==> src/rtl/reg_file_sb_if.sv <==
// rtl/reg_file_sb_if.sv - decode/writeback bus of the scoreboarded register file
interface reg_file_sb_if #(
    parameter int DATA_W = 32,
    parameter int ADDR_W = 5
);
    logic [ADDR_W-1:0] rd_addr_a;
    logic [ADDR_W-1:0] rd_addr_b;
    logic [DATA_W-1:0] rd_data_a;
    logic [DATA_W-1:0] rd_data_b;
    logic              rd_busy_a;
    logic              rd_busy_b;
    logic              wr0_en;
    logic [ADDR_W-1:0] wr0_addr;
    logic [DATA_W-1:0] wr0_data;
    logic              wr1_en;
    logic [ADDR_W-1:0] wr1_addr;
    logic [DATA_W-1:0] wr1_data;
    logic              rsv_en;
    logic [ADDR_W-1:0] rsv_addr;
    logic              rsv_ok;
    logic [ADDR_W:0]   busy_count;
    logic [DATA_W-1:0] register_v0;

    // Pipeline side: decode issues reads and reservations, writeback issues writes
    modport master (
        output rd_addr_a, rd_addr_b, wr0_en, wr0_addr, wr0_data,
               wr1_en, wr1_addr, wr1_data, rsv_en, rsv_addr,
        input  rd_data_a, rd_data_b, rd_busy_a, rd_busy_b,
               rsv_ok, busy_count, register_v0
    );

    // Register file side
    modport slave (
        input  rd_addr_a, rd_addr_b, wr0_en, wr0_addr, wr0_data,
               wr1_en, wr1_addr, wr1_data, rsv_en, rsv_addr,
        output rd_data_a, rd_data_b, rd_busy_a, rd_busy_b,
               rsv_ok, busy_count, register_v0
    );
endinterface

==> src/rtl/reg_file_sb.sv <==
// rtl/reg_file_sb.sv - scoreboarded GPR file, 2 read / 2 write ports, optional REG_FILE_BYPASS_EN write-to-read bypass
module reg_file_sb #(
    parameter int DATA_W = 32,
    parameter int ADDR_W = 5,
    parameter int V0_IDX = 2
) (
    input logic          clk,
    input logic          reset,
    reg_file_sb_if.slave bus
);
    localparam int NREGS = 2 ** ADDR_W;
    localparam logic [ADDR_W:0] CNT_MAX = (ADDR_W + 1)'(NREGS - 1);

    logic [DATA_W-1:0] regs [NREGS];
    logic [NREGS-1:0]  busy;
    logic [ADDR_W:0]   count;

    logic wr1_hits_rsv;
    logic rsv_ok;
    logic set_busy;
    logic clr_busy;
    logic cnt_inc;
    logic cnt_dec;

    // Reservation acceptance and scoreboard set/clear decisions for this cycle
    always_comb begin
        wr1_hits_rsv = bus.wr1_en && (bus.wr1_addr == bus.rsv_addr);
        // busy[0] is never set, so a reserve of r0 is always accepted and ignored
        rsv_ok       = bus.rsv_en && (!busy[bus.rsv_addr] || wr1_hits_rsv);
        set_busy     = rsv_ok && (bus.rsv_addr != '0);
        clr_busy     = bus.wr1_en && (bus.wr1_addr != '0) && busy[bus.wr1_addr];
        cnt_inc      = set_busy && !busy[bus.rsv_addr];
        // a release of the register being re-reserved leaves it busy: no decrement
        cnt_dec      = clr_busy && !(set_busy && wr1_hits_rsv);
    end

    // Read ports: stored value, optionally overridden by same-cycle writes, r0 forced to zero
    always_comb begin
        bus.rd_data_a = regs[bus.rd_addr_a];
        bus.rd_data_b = regs[bus.rd_addr_b];
        bus.rd_busy_a = busy[bus.rd_addr_a];
        bus.rd_busy_b = busy[bus.rd_addr_b];
`ifdef REG_FILE_BYPASS_EN
        if (!reset) begin
            if (bus.wr1_en && (bus.wr1_addr == bus.rd_addr_a)) begin
                bus.rd_data_a = bus.wr1_data;
                bus.rd_busy_a = 1'b0;
            end
            if (bus.wr1_en && (bus.wr1_addr == bus.rd_addr_b)) begin
                bus.rd_data_b = bus.wr1_data;
                bus.rd_busy_b = 1'b0;
            end
            // wr0 is the younger instruction, so it overrides wr1
            if (bus.wr0_en && (bus.wr0_addr == bus.rd_addr_a)) begin
                bus.rd_data_a = bus.wr0_data;
            end
            if (bus.wr0_en && (bus.wr0_addr == bus.rd_addr_b)) begin
                bus.rd_data_b = bus.wr0_data;
            end
        end
`endif
        if (bus.rd_addr_a == '0) begin
            bus.rd_data_a = '0;
            bus.rd_busy_a = 1'b0;
        end
        if (bus.rd_addr_b == '0) begin
            bus.rd_data_b = '0;
            bus.rd_busy_b = 1'b0;
        end
    end

    assign bus.rsv_ok      = rsv_ok;
    assign bus.busy_count  = count;
    assign bus.register_v0 = regs[V0_IDX];

    // Register writes, busy bits and reserved-register count
    always_ff @(posedge clk or posedge reset) begin
        if (reset) begin
            for (int i = 0; i < NREGS; i++) begin
                regs[i] <= '0;
            end
            busy  <= '0;
            count <= '0;
        end else begin
            if (bus.wr1_en && (bus.wr1_addr != '0)) begin
                regs[bus.wr1_addr] <= bus.wr1_data;
            end
            // later assignment wins: wr0 takes a same-address collision
            if (bus.wr0_en && (bus.wr0_addr != '0)) begin
                regs[bus.wr0_addr] <= bus.wr0_data;
            end
            if (clr_busy) begin
                busy[bus.wr1_addr] <= 1'b0;
            end
            // set after clear so a same-register reserve keeps the bit high
            if (set_busy) begin
                busy[bus.rsv_addr] <= 1'b1;
            end
            if (cnt_inc && !cnt_dec && (count != CNT_MAX)) begin
                count <= count + 1'b1;
            end else if (cnt_dec && !cnt_inc && (count != '0)) begin
                count <= count - 1'b1;
            end
        end
    end
endmodule
==> src/flat_wrapper.sv <==
// flat-port wrapper written by rule: the top's interface ports become plain ports
module reg_file_sb_flat 
#(
    parameter int DATA_W = 32,
    parameter int ADDR_W = 5,
    parameter int V0_IDX = 2
)
  (clk, reset, bus_rd_addr_a, bus_rd_addr_b, bus_wr0_en, bus_wr0_addr, bus_wr0_data, bus_wr1_en, bus_wr1_addr, bus_wr1_data, bus_rsv_en, bus_rsv_addr, bus_rd_data_a, bus_rd_data_b, bus_rd_busy_a, bus_rd_busy_b, bus_rsv_ok, bus_busy_count, bus_register_v0);
  reg_file_sb_if #(.DATA_W(DATA_W), .ADDR_W(ADDR_W)) bus_i ();
  input logic clk;
  input logic reset;
  input wire logic [$bits(bus_i.rd_addr_a)-1:0] bus_rd_addr_a;
  input wire logic [$bits(bus_i.rd_addr_b)-1:0] bus_rd_addr_b;
  input wire logic [$bits(bus_i.wr0_en)-1:0] bus_wr0_en;
  input wire logic [$bits(bus_i.wr0_addr)-1:0] bus_wr0_addr;
  input wire logic [$bits(bus_i.wr0_data)-1:0] bus_wr0_data;
  input wire logic [$bits(bus_i.wr1_en)-1:0] bus_wr1_en;
  input wire logic [$bits(bus_i.wr1_addr)-1:0] bus_wr1_addr;
  input wire logic [$bits(bus_i.wr1_data)-1:0] bus_wr1_data;
  input wire logic [$bits(bus_i.rsv_en)-1:0] bus_rsv_en;
  input wire logic [$bits(bus_i.rsv_addr)-1:0] bus_rsv_addr;
  output wire logic [$bits(bus_i.rd_data_a)-1:0] bus_rd_data_a;
  output wire logic [$bits(bus_i.rd_data_b)-1:0] bus_rd_data_b;
  output wire logic [$bits(bus_i.rd_busy_a)-1:0] bus_rd_busy_a;
  output wire logic [$bits(bus_i.rd_busy_b)-1:0] bus_rd_busy_b;
  output wire logic [$bits(bus_i.rsv_ok)-1:0] bus_rsv_ok;
  output wire logic [$bits(bus_i.busy_count)-1:0] bus_busy_count;
  output wire logic [$bits(bus_i.register_v0)-1:0] bus_register_v0;
  assign bus_i.rd_addr_a = bus_rd_addr_a;
  assign bus_i.rd_addr_b = bus_rd_addr_b;
  assign bus_i.wr0_en = bus_wr0_en;
  assign bus_i.wr0_addr = bus_wr0_addr;
  assign bus_i.wr0_data = bus_wr0_data;
  assign bus_i.wr1_en = bus_wr1_en;
  assign bus_i.wr1_addr = bus_wr1_addr;
  assign bus_i.wr1_data = bus_wr1_data;
  assign bus_i.rsv_en = bus_rsv_en;
  assign bus_i.rsv_addr = bus_rsv_addr;
  assign bus_rd_data_a = bus_i.rd_data_a;
  assign bus_rd_data_b = bus_i.rd_data_b;
  assign bus_rd_busy_a = bus_i.rd_busy_a;
  assign bus_rd_busy_b = bus_i.rd_busy_b;
  assign bus_rsv_ok = bus_i.rsv_ok;
  assign bus_busy_count = bus_i.busy_count;
  assign bus_register_v0 = bus_i.register_v0;
  reg_file_sb #(.DATA_W(DATA_W), .ADDR_W(ADDR_W), .V0_IDX(V0_IDX)) u_core (.clk(clk), .reset(reset), .bus(bus_i));
endmodule
==> config.mk <==
export PLATFORM = asap7
export DESIGN_NAME = reg_file_sb_flat
export DESIGN_NICKNAME = d
export VERILOG_FILES = /design/src/rtl/reg_file_sb_if.sv /design/src/rtl/reg_file_sb.sv /design/src/flat_wrapper.sv
export SDC_FILE = /design/constraint.sdc
export NUM_CORES = 2
export LEC_CHECK = 0
export ABC_CLOCK_PERIOD_IN_PS = 2720
export BUFFER_PORTS_ARGS = -buffer_cell BUFx2_ASAP7_75t_R
export CAP_MARGIN = 30
export CORE_ASPECT_RATIO = 1.5
export CORE_MARGIN = 1
export CORE_UTILIZATION = 30
export CORNER = BC
export CTS_CLUSTER_SIZE = 20
export DETAILED_ROUTE_END_ITERATION = 8
export MAX_ROUTING_LAYER = M5
export SYNTH_ARGS = -nofsm -noshare
export SYNTH_HDL_FRONTEND = slang
export SYNTH_SLANG_ARGS = --single-unit
==> constraint.sdc <==
# times in ps, capacitances in fF
create_clock -name clk -period 2720 [get_ports clk]
set_input_delay 408 -clock clk [delete_from_list [all_inputs] [get_ports clk]]
set_output_delay 408 -clock clk [all_outputs]
set_load 0.5 [all_outputs]
== After elaboration in Yosys (flattened, before gate mapping) ==
Index checks and enable logic that the tools add are counted.
W data, S select, Z words.

* Output and inout port bits: 105
* Input bits: 94
* Logic and storage cells: 120
* Bits in registers: 1062

* Bitwise operators: 7
* Reductions and logical operators: 29
* Order comparisons: 12
* Add/subtract/negate cells: 2
* Muxes and demuxes: 34
* Equality and inequality tests: 2

{| class="wikitable"
|+ Operators by type and width
! cell !! count
|-
| $bwmux W1024 || 2
|-
| $mux W1024 || 2
|-
| $bmux W32 S5 || 2
|-
| $demux W32 S5 || 2
|-
| $mux W32 || 10
|-
| $and A32 B32 Y32 || 1
|-
| $not A32 Y32 || 1
|-
| $or A32 B32 Y32 || 1
|-
| $ge A6 B6 Y1 const B || 4
|-
| $lt A5 B6 Y1 const B || 4
|-
| $not A5 Y6 || 4
|-
| $bmux W1 S5 || 4
|-
| $logic_and A1 B1 Y1 || 17
|-
| $reduce_bool A5 Y1 || 3
|-
| $lt A6 B1 Y1 const B || 2
|-
| $mux W6 || 2
|-
| $demux W1 S5 || 2
|-
| $ge A5 B1 Y1 const B || 2
|-
| $logic_not A5 Y1 || 2
|-
| $mux W1 || 8
|-
| $add A6 B1 Y6 const B || 1
|-
| $ne A6 B5 Y1 const B || 1
|-
| $reduce_bool A6 Y1 || 1
|-
| $sub A6 B1 Y6 const B || 1
|-
| 4 further kinds || 7
|}

== Logic depth before layout (Yosys ltp) ==
* Depth after elaboration: 13
* Depth in mapped cells: 14

== Worst setup path after synthesis ==
OpenSTA, ideal clock, no wires.

* Kind: input-to-output
* Start point: in bus_rd_addr_a[0]
* End point: out bus_rd_data_a[10]
* Setup slack: 1701.0 ps
* Stages on the path: 10
* Data arrival time: 611.0 ps
* Cells stage by stage: BUFx2 BUFx2 BUFx2 BUFx2 BUFx2 OA211x2 OAI21x1 OA211x2 OA21x2 AOI21x1

* Longest elaborated chain between the ends: 5
* Elaborated cells between the ends (all ways): 6

{| class="wikitable"
|+ Ends and longest elaborated chain
! what !! RTL line !! RTL
|-
| from (decl) || flat_wrapper.sv:12 || <nowiki>input wire logic [$bits(bus_i.rd_addr_a)-1:0] bus_rd_addr_a;</nowiki>
|-
| $not A5 Y6 (not written as such) || reg_file_sb.sv:39 || <nowiki>bus.rd_data_a = regs[bus.rd_addr_a];</nowiki>
|-
| $bmux W32 S5 || reg_file_sb.sv:39 ||
|-
| $mux W32 (not written as such) (2 in series) || reg_file_sb.sv:39 ||
|-
| $mux W32 (*) || reg_file_sb.sv:62 || <nowiki>if (bus.rd_addr_a == '0) begin</nowiki>
|-
| to (decl) || flat_wrapper.sv:22 || <nowiki>output wire logic [$bits(bus_i.rd_data_a)-1:0] bus_rd_data_a;</nowiki>
|}

Every way passes the cells marked *; elsewhere a longest branch is shown, timed or not. The select of a mux whose other input is x is not followed.

== Worst setup path in the final report ==
* Start point: in bus_rd_addr_a[0]
* End point: out bus_rd_data_a[29]

Same word-level chain as after synthesis.

==> run summary <==
Gr ovfl total - 0
Switching Fraction - 33.3%
Clock Path Buffers - 3
Root Driver - BUFx16f
Final Setup Violations - 0
Worst hold slack - 43.3 ps
Crit-path cells - BUFx8 -> BUFx3 -> BUFx6f -> BUFx16f -> BUFx3 -> AND2x2 -> AO221x1 -> AO21x1 -> OA211x2 -> NOR2x1 -> AO21x1 -> BUFx2
Post-synthesis sequential area ratio - 33.5%
CP Buf/Inv Count - 6
Worst Path Arrival - 1013 ps
Die Y - 78.4 µm
Total power - 2.43 mW
Max stage delay on crit path - 73 ps
Vias in the first global route - 87.2k
Dpl cell area - 1180 µm²
Hold Path Class - reg2reg
R2R depth - 12
Hold Vio Cnt, Final - 0
Critical Path RT - 2312 ps
DRT Pass-1 Iters - 6
CTS H-tree lvls - 2
Gate power share - 41.2%
Clk_skew - 7.62 ps
HP Start - u_core.bus.busy_count[4]
Ys flop type - DFFASRHQNx1
Full die area - 4150 µm²
Routed Antenna Nets - 0
Via count - 108k
Setup Fix Bufs, Post-CTS - 0
Syn Std Cell Area - 1170 µm²
Drc violations - 0
Die Wd - 52.9 µm
Yosys reg bits - 1029
Status - complete, but fails checks
CTS resizes - 0
Flop pwr share - 38.3%
Post-Place Worst Slack - 1379 ps
Maximum clock frequency - 704 MHz
Post-route minimum period - 1421 ps
Clk slew on worst S/H paths - 13 ps
Delay-heaviest family, CP - buffers and inverters
GRT Total Usage - 18.5%
Top-area cell type share of the netlist area - 33.5%
Slew Limit Fails - 94
Nets@finish - 9481
Pwr Density - 2010 nW/µm²
P_leak - 600 nW
Post-Route WL - 51800 µm
Vias per std cell - 10.5
Setup CP Type - in2out
Failing checks - max-slew violations
Hold Path Depth - 1
Async SR Flop Fraction - 100%
FP Rows - 282
Worst ir drop on vdd - 0.000917 V
Internal power - 1.62 mW
Worst path slowest cell - BUFx3
R2R setup slack - 2306 ps
Initial DRC Count - 5019
Synth area leaders - DFFASRHQNx1 33%, AO221x1 12%, OA21x2 9.6%
Maxcap violations - 0
Crit path launch type - input pin
Dpl hpwl - 30100 µm
Starting Density - 30.1%
Synth area leader - DFFASRHQNx1
Tcrit/Tclk final - 52.3%
# IOs - 199
CTS hold repair buffers - 0
Clock Power Share - 20.5%
Port bufs - 198
Core area - 3870 µm²
FF-to-FF Start - u_core.busy[7]
Relative slew margins - -24.6%
GPL Wtd Cong - 0.697
Share of cells above drive strength 1 - 31.0%
Largest net degree at the start of global routing - 128
CTS tree - done
Routed WL per cell - 5.06 µm
Clock Latency Late Sink - 86 ps
Post-route cell area - 1210 µm²
Critical R2R Capture - u_core.bus.busy_count[4]
NetSw - 0.811 mW
N_diodes - 0
Worst Hold End - u_core.bus.busy_count[4]
Worst-margin pin slew - 399 ps
Setup WS post-layout - 1299 ps
Total CTS buffers - 57
First-pass GRT wire length - 68500 µm
Critical Path End Type - primary output
Synth unique cells - 36
Crit path max fanout - 64
Synth Area per Inst - 0.128 µm²
RSZ-0062 raised after global routing - no
Post-Synthesis Cells - 9123
Synth warnings - 1
Area grow syn2layout - 3.83%
Sink Count - 1029
Final TNS setup - 0 ps
==> sequential cells by signal, summed over array words and instances (netlist names) <==
signal,count
u_core.bus.busy_count,6
u_core.regs,960
u_core.bus.register_v0,32
u_core.busy,31
==> synth_stat cells (11+ instances only) <==
cell and number:
AO221x1 985, OA21x2 1095, OR3x1 147, AND2x2 512
AOI211x1 33, DFFASRHQNx1 1029, NOR2x1 1039, OAI21x1 84
AO32x1 26, AOI21x1 58, NAND2x1 641, BUFx2 1182
INVx1 400, AND3x1 39, OA211x2 675, AND4x1 11
AO21x1 992, OR2x2 137
==> metal layers <==
| metal | wire (µm) | vias up | share of wire [%] | global-route usage [%] |
|---|---|---|---|---|
| M1 | - | 32200 | - | - |
| M2 | 13900 | 60400 | 27 | 28.8 |
| M3 | 26000 | 13400 | 50 | 31.0 |
| M4 | 9300 | 1479 | 18 | 5.45 |
| M5 | 2540 | 0 | 4.9 | 3.86 |
| M6 | 0 | 0 | 0 | - |
| M7 | 0 | - | 0 | - |
==> cells by family (layout without fill, tap and decap cells) <==
family / count (synthesis) / in the layout / share of synthesized area (%)
buffers and inverters: 1594 / 836 / 9.00
xor gates and xnor gates: 8 / 8 / 0.114
adders and majority gates: 1 / 1 / 0.0175
DFF: 1029 / 1029 / 33.5
other: 1 / 1029 / 0.00375
AOI/OAI and AO/OA: 3952 / 3952 / 38.3
and+or+nand+nor: 2538 / 2538 / 19.1
==> layout by cell type (no fill, tap or decap), types with 16 or more instances in the layout <==
cell type | Yosys | routed
AND2x2 | 512 | 512
AND3x1 | 39 | 29
AO21x1 | 992 | 992
AO221x1 | 985 | 985
AO32x1 | 26 | 26
AOI211x1 | 33 | 33
AOI21x1 | 58 | 58
BUFx16f | 0 | 18
BUFx2 | 1182 | 197
BUFx24 | 0 | 52
BUFx3 | 6 | 119
BUFx6f | 4 | 40
DFFASRHQNx1 | 1029 | 1029
INVx1 | 400 | 391
NAND2x1 | 641 | 625
NAND2x2 | 0 | 16
NOR2x1 | 1039 | 1038
OA211x2 | 675 | 675
OA21x2 | 1095 | 1095
OAI21x1 | 84 | 84
OR2x2 | 137 | 137
OR3x1 | 147 | 147
TIEHIx1 | 1 | 1029
==> final cells by class <==
| type | count | area, µm² |
|---|---|---|
| clock buffers | 64 | 25.2 |
| inverters | 401 | 17.8 |
| clock inverters | 2 | 0.292 |
| multi-input cells | 6499 | 673 |
| flip-flops and latches | 1029 | 390 |
| repair buffers | 369 | 35.1 |
| well taps | 848 | 24.7 |
| tie cells | 1029 | 45.0 |
| fillers | 17500 | 2660 |
==> metrics by stage <==
step | cells | utilization, %
detailed placement | 10200 | 30.5
global route | 10200 | 31.3
floorplan | 10200 | -
finish | 10200 | 31.3
global placement | 10200 | 30.5
CTS | 10200 | 31.2
==> worst max path at each step <==
stage	startpoint	end	slack [ps]	cells after the start
final	bus_rd_addr_a[0]	bus_rd_data_a[29]	1299	12
after global placement	bus_rd_addr_a[0]	bus_rd_data_a[29]	1381	11
after floorplan	reset	u_core.bus.busy_count[0]	320	1
after CTS	bus_rd_addr_a[0]	bus_rd_data_a[29]	1383	11
after detailed placement	bus_rd_addr_a[0]	bus_rd_data_a[29]	1379	11
after global routing	bus_rd_addr_a[0]	bus_rd_data_a[29]	1308	12
==> worst reg2reg max path, stage by stage (launching register included) <==
cell,delay (ps)
DFFASRHQNx1,61
NAND2x1,9
OA211x2,29
OA21x2,18
OR5x1,32
OR4x1,88
AND4x2,49
NOR2x2,15
FAx1,20
INVx1,20
AND3x1,19
AO32x1,21
XNOR2x1,17
==> power by group through the flow <==
stage	registers, mW	clock network (mW)	logic (mW)
2_1_floorplan	0.979	0	0.869
3_5_place_dp	0.939	0	0.979
5_1_grt	0.939	0.511	1.03
4_1_cts	0.928	0.496	0.985
6_report	0.931	0.500	1.00
3_3_place_gp	0.937	0	0.972
(Power assumes the default switching activity.)
